==> src/rtl/fp_result_normalizer.sv <==
// Post-add normalizer for IEEE-754 single precision: carry right-shift or
// leading-zero left-shift one bit per cycle, then pack with saturate/flush.
module fp_result_normalizer #(
    parameter bit FLUSH_SIGN = 1'b0
) (
    input  logic        clk,
    input  logic        rst,
    input  logic        start,
    input  logic        s_in,
    input  logic [7:0]  exp_in,
    input  logic        co_in,
    input  logic [23:0] man_in,
    output logic        busy,
    output logic        done,
    output logic [31:0] result,
    output logic        overflow,
    output logic        underflow
);

    typedef enum logic [1:0] {
        IDLE  = 2'd0,
        CARRY = 2'd1,
        NORM  = 2'd2,
        PACK  = 2'd3
    } state_t;

    state_t      state, state_d;
    logic        sreg, sreg_d;
    logic [7:0]  ereg, ereg_d;
    logic [23:0] mreg, mreg_d;
    logic [31:0] result_d;
    logic        overflow_d, underflow_d;

    logic [7:0]  ereg_inc;
    logic [7:0]  ereg_dec;
    logic [31:0] zero_word;
    logic [31:0] inf_word;

    assign ereg_inc  = ereg + 8'd1;
    assign ereg_dec  = ereg - 8'd1;
    // Signed zero only survives when FLUSH_SIGN is set; otherwise zero is always +0.
    assign zero_word = {(FLUSH_SIGN ? sreg : 1'b0), 31'h0};
    assign inf_word  = {sreg, 8'hFF, 23'h0};

    assign busy = (state != IDLE);
    assign done = (state == PACK);

    always_comb begin
        state_d     = state;
        sreg_d      = sreg;
        ereg_d      = ereg;
        mreg_d      = mreg;
        result_d    = result;
        overflow_d  = overflow;
        underflow_d = underflow;

        unique case (state)
            IDLE: begin
                if (start) begin
                    sreg_d  = s_in;
                    ereg_d  = exp_in;
                    mreg_d  = man_in;
                    state_d = co_in ? CARRY : NORM;
                end
            end

            CARRY: begin
                if (ereg >= 8'hFE) begin
                    result_d    = inf_word;
                    overflow_d  = 1'b1;
                    underflow_d = 1'b0;
                end else begin
                    // Carry supplies the new hidden bit; old bit 0 is dropped.
                    result_d    = {sreg, ereg_inc, mreg[23:1]};
                    overflow_d  = 1'b0;
                    underflow_d = 1'b0;
                end
                state_d = PACK;
            end

            NORM: begin
                if (ereg == 8'hFF) begin
                    result_d    = inf_word;
                    overflow_d  = 1'b1;
                    underflow_d = 1'b0;
                    state_d     = PACK;
                end else if (mreg == 24'h0 || ereg == 8'h00) begin
                    result_d    = zero_word;
                    overflow_d  = 1'b0;
                    underflow_d = 1'b0;
                    state_d     = PACK;
                end else if (mreg[23]) begin
                    result_d    = {sreg, ereg, mreg[22:0]};
                    overflow_d  = 1'b0;
                    underflow_d = 1'b0;
                    state_d     = PACK;
                end else if (ereg == 8'h01) begin
                    // One more shift would need a denormal: flush instead.
                    result_d    = zero_word;
                    overflow_d  = 1'b0;
                    underflow_d = 1'b1;
                    state_d     = PACK;
                end else begin
                    mreg_d = {mreg[22:0], 1'b0};
                    ereg_d = ereg_dec;
                end
            end

            PACK: begin
                state_d = IDLE;
            end

            default: begin
                state_d = IDLE;
            end
        endcase
    end

    always_ff @(posedge clk or negedge rst) begin
        if (!rst) begin
            state     <= IDLE;
            sreg      <= 1'b0;
            ereg      <= '0;
            mreg      <= '0;
            result    <= '0;
            overflow  <= 1'b0;
            underflow <= 1'b0;
        end else begin
            state     <= state_d;
            sreg      <= sreg_d;
            ereg      <= ereg_d;
            mreg      <= mreg_d;
            result    <= result_d;
            overflow  <= overflow_d;
            underflow <= underflow_d;
        end
    end

endmodule

==> config.mk <==
export PLATFORM = asap7
export DESIGN_NAME = fp_result_normalizer
export DESIGN_NICKNAME = d
export VERILOG_FILES = /design/src/rtl/fp_result_normalizer.sv
export SDC_FILE = /design/constraint.sdc
export NUM_CORES = 1
export LEC_CHECK = 0
export BUFFER_PORTS_ARGS = -buffer_cell BUFx3_ASAP7_75t_R
export CAP_MARGIN = 25
export CORE_ASPECT_RATIO = 0.7
export CORE_UTILIZATION = 60
export CORNER = TC
export CTS_BUF_LIST = BUFx16f_ASAP7_75t_R
export CTS_CLUSTER_SIZE = 16
export DETAILED_ROUTE_END_ITERATION = 8
export GPL_TIMING_DRIVEN = 0
export PLACE_DENSITY = 0.85
export SLEW_MARGIN = 20
export SYNTH_ARGS = -nofsm -noshare
export SYNTH_HDL_FRONTEND = slang
export SYNTH_SLANG_ARGS = --single-unit
==> constraint.sdc <==
# times in ps, capacitances in fF
create_clock -name clk -period 745 [get_ports clk]
set_clock_uncertainty 15 [all_clocks]
set_input_delay 0 -clock clk [delete_from_list [all_inputs] [get_ports clk]]
set_output_delay 0 -clock clk [all_outputs]
set_load 0.5 [all_outputs]
==> results of run 1 <==
-- critical path, cell delays in order, from the launching register on --
cell	delay, ps
DFFASRHQNx1	80
AND4x1	39
AND5x1	48
AND3x1	41
OAI22x1	33
BUFx2	50
NAND2x1	20
OA21x2	24
-- path summary, 6_finish.rpt --
kind | cells after the start | end | start | slack (ps)
max | 7 | result[4] | mreg[22] | 374
min | 4 | ereg[0] | exp_in[0] | 2
max reg2reg | 7 | result[4] | mreg[22] | 374
min reg2reg | 1 | result[25] | result[25] | 44
max in group asynchronous | 5 | result[29] | rst | 635
min in group asynchronous | 5 | mreg[16] | rst | 25
-- per-stage QoR --
stage | cell area [sq um] | power, mW | hold slack [ps] | std cells | utilization (%)
floorplan | 62.4 | 0.632 | -36.2 | 482 | -
global placement | 70.4 | 0.720 | 8.34 | 614 | 73.5
detailed placement | 70.4 | 0.729 | 8.77 | 614 | 73.5
CTS | 79.3 | 0.872 | 0.407 | 707 | 82.8
global route | 79.3 | 0.904 | 2.19 | 707 | 82.8
finish | 79.3 | 0.875 | 1.89 | 707 | 82.8
-- final cells by class --
class	instances	area, sq um	share of cell area (%)
Multi-Input combinational cell	245	26.9	33.9
Tie cell	69	3.02	3.80
Buffer	33	3.43	4.32
Timing Repair Buffer	150	12.0	15.1
Inverter	66	2.89	3.64
Clock inverter	6	0.321	0.404
Sequential cell	69	26.2	33.0
Clock buffer	9	2.89	3.64
Tap cell	60	1.75	2.21
-- cell families after synthesis --
logic type | Yosys count
compound gates | 154
flops | 69
buf+inv | 99
simple gates | 91
other cells | 1
-- routing by layer --
| metal | vias to the layer above | GRT usage [%] | wire (um) |
|---|---|---|---|
| M1 | 1825 | - | - |
| M2 | 2633 | 28.7 | 467 |
| M3 | 442 | 22.6 | 650 |
| M4 | 60 | 4.18 | 202 |
| M5 | 2 | 3.67 | 48 |
| M6 | 0 | 0 | 0 |
| M7 | - | 0 | 0 |
-- repair_timing --
action | CTS | global route
setup buffers | 0 | 0
hold buffers | 78 | 0
hold endpoints to repair | 104 | 0
-- synth_stat cells, types with 7 or more instances --
master | n | area share, %
DFFASRHQNx1 | 69 | 44
INVx1 | 66 | 4.9
OA21x2 | 61 | 10
NAND2x1 | 38 | 5.6
OAI22x1 | 27 | 6.6
AO221x1 | 22 | 5.4
AO21x1 | 17 | 2.5
BUFx2 | 11 | 1.3
BUFx3 | 10 | 1.5
OAI21x1 | 9 | 1.8
AND3x1 | 8 | 1.2
OR3x1 | 8 | 1.2
AND4x1 | 7 | 1.2
BUFx6f | 7 | 1.7
OR2x2 | 7 | 1.0
-- state kept, by name, indices dropped and copies added, names as in the netlist --
register,cells
ereg,8
result,32
underflow,1
state,2
sreg,1
mreg,24
overflow,1
-- layout by cell type (no fill, tap or decap), types with 8 or more instances in the layout --
cell type	count
NAND2x1	38
OA21x2	61
BUFx16f	9
INVx1	68
DFFASRHQNx1	69
BUFx3	82
AO221x1	22
AO21x1	17
OR3x1	8
OAI21x1	9
BUFx2	89
TIEHIx1	69
OAI22x1	27
AND3x1	8
-- where the power goes --
group | total [mW] | internal (mW) | switching, mW
sequential | 0.259 | 0.202 | 0.0567
clock | 0.131 | 0.0842 | 0.0471
combinational | 0.485 | 0.254 | 0.231
==> metrics.md, run 1 <==
| Metric | Value |
|---|---|
| Grt ovf | `0` |
| Detailed placement HPWL | `approximately 950 um` |
| Slew margin rel. | `approximately two fifths` |
| Hold violation count in the final report | `0` |
| H-tree levels | `3` |
| Post-route setup slack | `between 300 and 400 ps` |
| Via count | `a little under 5000` |
| Via density | `about 7.0` |
| Post-CTS Resized | `0` |
| Pre-CTS WS | `approximately 380 ps` |
| Chip height | `between 10 and 15 um` |
| Top Ports | `73` |
| Placer Congestion | `0.591` |
| Critical Path RT | `757 ps` |
| DRT iter0 DRCs | `around 180` |
| Setup crit end kind | `register` |
| Largest net degree at the start of global routing | `43` |
| Max-cap violations | `0` |
| XOR/XNOR share of the synthesized area | `0%` |
| Clk sink count | `69` |
| Initial core utilization | `between 60% and 70%` |
| Syn Area/Cell | `0.144 sq um` |
| Area grow syn2layout | `33.5%` |
| Inserted Clock Buffers | `9` |
| Yosys reg bits | `approximately 70` |
| Max-slew violation count | `0` |
| Pwr dens | `around 11000 nW/um^2` |
| Crit path DAT | `384 ps` |
| Final setup fails | `0` |
| Clk root buf | `BUFx16f` |
| Share of cells above drive strength 1 | `a little over two fifths` |
| Startpoint class of the critical path | `register` |
| Simple-gate share of the synthesized area | `14.7%` |
| Vias in the first global route | `4600` |
| Cell variety after synth | `35` |
| RSZ-0062 raised after global routing | `no` |
| First-pass GRT wire length | `~2200 um` |
| Clock Latency Late Sink | `~47 ps` |
| Yosys warnings | `1` |
| Mapped Cells | `between 400 and 500` |
| Post-route ant nets | `0` |
| Fmax | `between 2000 and 3000 MHz` |
| Hold Path Class | `input port to register` |
| Post-synth ARST share | `100%` |
| DIE AREA | `between 100 and 150 sq um` |
| Final setup TNS | `0 ps` |
| Post-synthesis adder-cell area fraction | `0%` |
| Register area share after synthesis | `44.0%` |
| Min cycle time layout | `between 300 and 400 ps` |
| Port Buffers | `72` |
| DRC Markers | `0` |
| ANT cells | `0` |
| CTS tree | `done` |
| Synthesized cell area | `~60 sq um` |
| Area of the core | `~96 sq um` |
| Crit path kind | `register to register` |
| Final nets | `roughly 700` |
| Routed WL per cell | `a little under 2 um` |
| Peak supply drop | `between 3000 and 4000 uV` |
| Period utilization | `between 40% and 50%` |
| Synth Flop Type | `DFFASRHQNx1` |
| CTS Buffer Depth | `2` |
| Outcome | `completed` |
| Largest family of logic cells by synthesized area | `compound AO/OA/AOI/OAI gates` |
| Num rows | `30` |
| Worst-Margin Slew | `between 150 and 200 ps` |
| Worst-path clk slew | `slightly above 10 ps` |
| DR pass1 iterations | `4` |
| Crit path max fanout | `10` |
| Compound-Gate Fraction of Synth Area | `a little under a third` |
| FILL cells | `431` |
| Routed WL | `~1400 um` |
| Chip width | `~14 um` |
| Total Routing Usage GR | `around 12%` |
| Leakage | `slightly below 60 nW` |
Note: power is estimated with default switching activity, not from simulation.
==> run 2: changes to the inputs <==
--- a/config.mk
+++ b/config.mk
@@ -8,13 +8,13 @@
 export BUFFER_PORTS_ARGS = -buffer_cell BUFx3_ASAP7_75t_R
 export CAP_MARGIN = 25
 export CORE_ASPECT_RATIO = 0.7
-export CORE_UTILIZATION = 60
+export CORE_UTILIZATION = 58
 export CORNER = TC
 export CTS_BUF_LIST = BUFx16f_ASAP7_75t_R
 export CTS_CLUSTER_SIZE = 16
 export DETAILED_ROUTE_END_ITERATION = 8
 export GPL_TIMING_DRIVEN = 0
-export PLACE_DENSITY = 0.85
+export PLACE_DENSITY = 0.83
 export SLEW_MARGIN = 20
 export SYNTH_ARGS = -nofsm -noshare
 export SYNTH_HDL_FRONTEND = slang
==> constraint.sdc (replaced) <==
# times in ps, capacitances in fF
create_clock -name clk -period 350 [get_ports clk]
set_clock_uncertainty 15 [all_clocks]
set_input_delay 0 -clock clk [delete_from_list [all_inputs] [get_ports clk]]
set_output_delay 0 -clock clk [all_outputs]
set_load 0.5 [all_outputs]
==> metrics.md, run 2 (synthesis gave the netlist of run 1 again) <==
| Metric | Value |
|---|---|
| Outcome | `finished with violations` |
| Violations in the final reports | `setup timing` |
| Area of the core | `about 100 sq um` |
| Clock Latency Late Sink | `47 ps` |
| Port Buffers | `a little over 70` |
| Final nets | `slightly above 700` |
| Crit path max fanout | `6` |
| Setup crit end | `result[23]` |
| Clk sink count | `just under 70` |
| Clock Power Share | `roughly 14%` |
| Worst-path clk slew | `10 ps` |
| Most common cell after layout, fill and taps aside | `BUFx3` |
| Leading cell types in the layout, fill and taps excluded | `BUFx3, BUFx2, DFFASRHQNx1, TIEHIx1, INVx1` |
| Area post-placement | `between 70 and 80 sq um` |
| Post-route setup slack | `-2.85 ps` |
| Routed WL per cell | `roughly 1.9 um` |
| Total Routing Usage GR | `11.6%` |
| Critical Path RT | `around 360 ps` |
| Crit path DAT | `366 ps` |
| Share of cells above drive strength 1 | `47.5%` |
| Period utilization | `101%` |
| Max-cap violations | `0` |
| CTS Buffer Depth | `2` |
| Most flops, register | `result` |
| Chip width | `around 14 um` |
| Fmax | `approximately 2800 MHz` |
| Grt ovf | `0` |
| Regs by FF count | `result: 32 flops, mreg: 24 flops, ereg: 8 flops` |
| Register area | `between 20 and 30 sq um` |
| Largest net degree at the start of global routing | `between 40 and 50` |
| Routed WL | `roughly 1400 um` |
| RR Endpoint | `result[23]` |
| DRT iter0 DRCs | `approximately 190` |
| Post-route design area | `83.5 sq um` |
| Leakage | `approximately 65 nW` |
| Slew margin rel. | `between 40% and 50%` |
| Via count | `about 5100` |
| Vias in the first global route | `around 4500` |
| Final hold slack | `approximately 2.7 ps` |
| Switching Fraction | `a little under two fifths` |
| Clk root buf | `BUFx16f` |
| Crit path from | `mreg[1]` |
| R2r startpoint | `mreg[1]` |
| Hold violation count in the final report | `0` |
| ANT cells | `0` |
| Worst-Margin Slew | `around 180 ps` |
| Hold Path Class | `input port to register` |
| Area taken by multi-input logic gates | `about 27 sq um` |
| Internal | `1.25 mW` |
| Crit path kind | `register to register` |
| Pwr dens | `roughly 24000 nW/um^2` |
| Inserted Clock Buffers | `9` |
| Combinational group share of total power | `roughly three fifths` |
| Final setup fails | `5` |
| Final setup TNS | `-5.90 ps` |
| First-pass GRT wire length | `2180 um` |
| RSZ-0062 raised after global routing | `yes` |
| Min cycle time layout | `between 300 and 400 ps` |
| Net switching power | `0.745 mW` |
| Max reg flops | `32` |
| Initial core utilization | `58.9%` |
| Max-slew violation count | `0` |
| Pre-CTS WS | `-9.04 ps` |
| DIE AREA | `between 100 and 150 sq um` |
| Reg2reg setup slack | `-3 ps` |
| Peak supply drop | `between 7000 and 8000 uV` |
| Num rows | `31` |
| Setup crit end kind | `register` |
| DR pass1 iterations | `4` |
| Startpoint class of the critical path | `register` |
| H-tree levels | `3` |
| DRC Markers | `0` |
| FILL cells | `approximately 460` |
| Area grow syn2layout | `40.6%` |
| Total power | `1.99 mW` |
| Via density | `around 6.9` |
| Post-route ant nets | `0` |
| Sequential fraction of design power | `around 27%` |
| CTS tree | `done` |
| Chip height | `10.5 um` |
| Hold Path Depth | `4` |
| Placer Congestion | `between 0.5 and 0.6` |
| Top Ports | `between 70 and 80` |
| Detailed placement HPWL | `between 900 and 1000 um` |
| FF-to-FF path depth | `8` |
[run 2: timing repair]
action,in CTS,in global routing
pin swaps,4,7
setup buffers,6,33
endpoints found under the setup margin,35,51
gates resized for setup,3,11
hold buffers,79,0
cloned,0,1
endpoints found under the hold margin,104,0
[run 2: power groups by stage]
stage / clock, mW / combinational (mW) / sequential [mW]
2_1_floorplan: 0 / 0.808 / 0.537
3_3_place_gp: 0 / 0.983 / 0.551
3_5_place_dp: 0 / 0.995 / 0.553
4_1_cts: 0.284 / 1.05 / 0.544
5_1_grt: 0.293 / 1.22 / 0.547
6_report: 0.283 / 1.17 / 0.539
[run 2: how the worst min path moves through the flow]
stage | slack (ps) | end | startpoint
after global placement | 8 | ereg[2] | exp_in[2]
after global routing | 2 | ereg[0] | exp_in[0]
after detailed placement | 9 | ereg[4] | exp_in[4]
final | 3 | ereg[0] | exp_in[0]
after floorplan | -36 | ereg[0] | rst
after CTS | 0.3 | ereg[0] | exp_in[0]
[run 2: area by class of cell]
type                    count  area share (%)
repair buffers            191            18.7
clock buffers               9            3.46
plain buffers              33            4.57
tie cells                  69            3.61
multi-input cells         245            32.2
well taps                  62            2.16
flip-flops and latches     69            31.3
clock inverters             7           0.506
inverters                  66            3.46
[run 2: critical path: stages (launching register included)]
cell and delay, ps:
DFFASRHQNx1 69, AND4x1 41, AND5x1 47, AND3x2 39, OAI22x1 33, BUFx3 35, BUFx3 20, NAND2x1 10
OA21x2 23
[run 2: per-stage QoR]
step / util (%) / cells
6_report: 82.9 / 751
3_3_place_gp: 69.9 / 616
2_1_floorplan: - / 482
5_1_grt: 82.9 / 751
3_5_place_dp: 69.9 / 616
4_1_cts: 79.5 / 717
[run 2: per-layer routing]
metal  wire length, um  GRT usage [%]  part of all wire, %
M5                  48           3.20                  3.4
M2                 466           26.9                   33
M6                   0              0                    0
M7                   0              0                    0
M3                 701           22.6                   49
M4                 205           4.02                   14
==> run 3: changes to the inputs <==
--- a/config.mk
+++ b/config.mk
@@ -5,10 +5,11 @@
 export SDC_FILE = /design/constraint.sdc
 export NUM_CORES = 1
 export LEC_CHECK = 0
+export ABC_AREA = 1
 export BUFFER_PORTS_ARGS = -buffer_cell BUFx3_ASAP7_75t_R
 export CAP_MARGIN = 25
 export CORE_ASPECT_RATIO = 0.7
-export CORE_UTILIZATION = 58
+export CORE_UTILIZATION = 59
 export CORNER = TC
 export CTS_BUF_LIST = BUFx16f_ASAP7_75t_R
 export CTS_CLUSTER_SIZE = 16
==> metrics.md, run 3 <==
| Metric | Value |
|---|---|
| Area post-placement | `about 78 sq um` |
| Most flops, register | `result` |
| First-pass GRT wire length | `approximately 2600 um` |
| Syn Area/Cell | `approximately 0.13 sq um` |
| Clock Power Share | `~12%` |
| H-tree levels | `3` |
| Final hold slack | `slightly above 4 ps` |
| Max-slew violation count | `0` |
| Sequential fraction of design power | `around a fifth` |
| Slew margin rel. | `a little over a third` |
| DRT iter0 DRCs | `102` |
| Most common cell after layout, fill and taps aside | `BUFx3` |
| Area of the core | `~110 sq um` |
| Via count | `around 5800` |
| Outcome | `finished with violations` |
| Max reg flops | `32` |
| Final setup fails | `30` |
| M2 WL | `~540 um` |
| Hold Path Class | `input port to register` |
| Post-synth ARST share | `100%` |
| Mapped Cells | `505` |
| Combinational group share of total power | `about 70%` |
| Chip width | `14.7 um` |
| Share of cells above drive strength 1 | `around two fifths` |
| Crit path max fanout | `10` |
| Leading post-synthesis cells by cell area | `DFFASRHQNx1, NAND2x1, OAI21x1` |
| Initial core utilization | `about three fifths` |
| DR pass1 iterations | `4` |
| Most frequent cell after synthesis | `NAND2x1` |
| Clk sink count | `69` |
| Synthesized cell area | `between 60 and 70 sq um` |
| Post-route setup slack | `-8.03 ps` |
| Synth Flop Type | `DFFASRHQNx1` |
| Wire length on M3 | `~880 um` |
| Area leader, netlist | `DFFASRHQNx1` |
| Worst-Margin Slew | `204 ps` |
| Leading cell types in the layout, fill and taps excluded | `BUFx3, BUFx2, NAND2x1, INVx1` |
| Post-route design area | `approximately 95 sq um` |
| Crit path DAT | `roughly 370 ps` |
| Switching Fraction | `roughly 46%` |
| Detailed placement HPWL | `1020 um` |
| CP peak stage delay | `between 70 and 80 ps` |
| RSZ-0062 raised after global routing | `yes` |
| Final nets | `between 800 and 900` |
| Hold violation count in the final report | `0` |
| Grt ovf | `0` |
| Min cycle time layout | `around 360 ps` |
| Top sig layer | `M5` |
| Max-cap violations | `0` |
| Placer Congestion | `between 0.5 and 0.6` |
| Worst-path clk slew | `between 10 and 15 ps` |
| Slowest CP cell | `DFFASRHQNx1` |
| ANT cells | `0` |
| Total Routing Usage GR | `12.6%` |
| Period utilization | `102%` |
| Register area share after synthesis | `between 30% and 40%` |
| Routed WL per cell | `1.98 um` |
| CTS Buffer Depth | `2` |
| Net switching power | `~1.1 mW` |
| Area grow syn2layout | `41.8%` |
| Pwr dens | `approximately 24000 nW/um^2` |
| Crit-path cells | `NAND2x1 -> NOR2x2 -> NAND2x2 -> NOR2x2 -> AOI21x1 -> NAND3x2 -> NAND2x2 -> BUFx6f -> BUFx12f -> NAND2x1 -> OAI21x1` |
| Top Ports | `73` |
| Setup crit end kind | `register` |
| Chip height | `~11 um` |
| Commonest cells post-synth | `NAND2x1, INVx1, DFFASRHQNx1, OAI21x1, AND2x2` |
| Routed WL | `1720 um` |
| Fmax | `2790 MHz` |
| Peak supply drop | `about 8200 uV` |
| Leakage | `approximately 74 nW` |
| Yosys reg bits | `between 60 and 70` |
| Num rows | `32` |
| Regs by FF count | `result: 32 flops, mreg: 24 flops, ereg: 8 flops` |
| CTS tree | `done` |
| Post-synth top area share | `approximately two fifths` |
| DIE AREA | `between 150 and 200 sq um` |
| Cell variety after synth | `28` |
| DRC Markers | `0` |
| Via density | `roughly 6.7` |
| Largest net degree at the start of global routing | `45` |
| Internal | `1.26 mW` |
| Vias in the first global route | `roughly 5300` |
| Violations in the final reports | `setup timing` |
| Clk root buf | `BUFx16f` |
| Clock Latency Late Sink | `~47 ps` |
| Yosys warnings | `1` |
| Routed wl M4 | `~250 um` |
| Post-route ant nets | `0` |
| Startpoint class of the critical path | `register` |
| Inserted Clock Buffers | `9` |
| Crit path kind | `register to register` |
| Critical Path RT | `approximately 360 ps` |
| Port Buffers | `a little over 70` |
| Total power | `about 2.3 mW` |
run 3: logic make-up (layout without fill, tap and decap cells):
logic type | count (synthesis) | count (layout) | synth area share, %
flip-flops | 69 | 69 | 39.1
AO/OA/AOI/OAI | 148 | 148 | 26.2
buffers and inverters | 107 | 338 | 9.09
AND/OR/NAND/NOR | 173 | 173 | 23.9
XOR/XNOR | 7 | 7 | 1.68
other | 1 | 69 | 0.0654
run 3: final timing paths:
check | start | endpoint | slack, ps | cells after the start
worst max-delay path | ereg[2] | result[16] | -8 | 11
worst min-delay path | co_in | state[1] | 4 | 5
worst max register to register | ereg[2] | result[16] | -8 | 11
worst min register to register | mreg[0] | mreg[0] | 50 | 1
max in group asynchronous | rst | overflow | 236 | 5
min in group asynchronous | rst | result[12] | 19 | 5
run 3: area by class of cell:
cell class | instances | area, sq um
clock buffer | 9 | 2.89
clock inverter | 5 | 0.277
tie | 69 | 3.02
inverter | 80 | 3.62
timing repair buffer | 219 | 18.4
multi-input combinational | 328 | 35.3
sequential | 69 | 26.2
tap | 64 | 1.87
fill | 400 | 14.8
buffer | 25 | 3.27
run 3: routing by layer:
layer	track usage [%]	up-vias
M1	-	2121
M2	29.4	3123
M3	24.7	472
M4	4.11	65
M5	3.39	0
M6	0	0
M7	0	-
run 3: power groups by stage:
stage	Combinational, mW	Clock, mW	Sequential [mW]
after floorplan	1.03	0	0.436
after global placement	1.22	0	0.442
after detailed placement	1.23	0	0.444
after CTS	1.39	0.280	0.429
after global routing	1.66	0.288	0.435
final	1.60	0.280	0.430
run 3: stage by stage:
step	setup TNS (ps)	util [%]	std cells	worst slack (ps)
after CTS	0	83.3	849	0.605
after floorplan	-135	-	573	-6.76
after detailed placement	-2209	71.2	709	-54.2
after global routing	-518	86.5	868	-17.8
after global placement	-1996	71.2	709	-54.7
final	-144	86.5	868	-8.03
run 3: timing repair:
item,CTS,global route
gates resized for setup,17,35
setup endpoints to repair,65,64
pin swaps,8,17
hold buffers,102,0
cloned,2,4
setup buffers,23,17
endpoints found under the hold margin,104,0
run 3: worst max-delay path: cells and delay by family, from the launching register on:
| family | cells | cell delay [ps] |
|---|---|---|
| AO/OA/AOI/OAI | 2 | 42 |
| flip-flops | 1 | 73 |
| AND/OR/NAND/NOR | 7 | 153 |
| buffers and inverters | 2 | 44 |
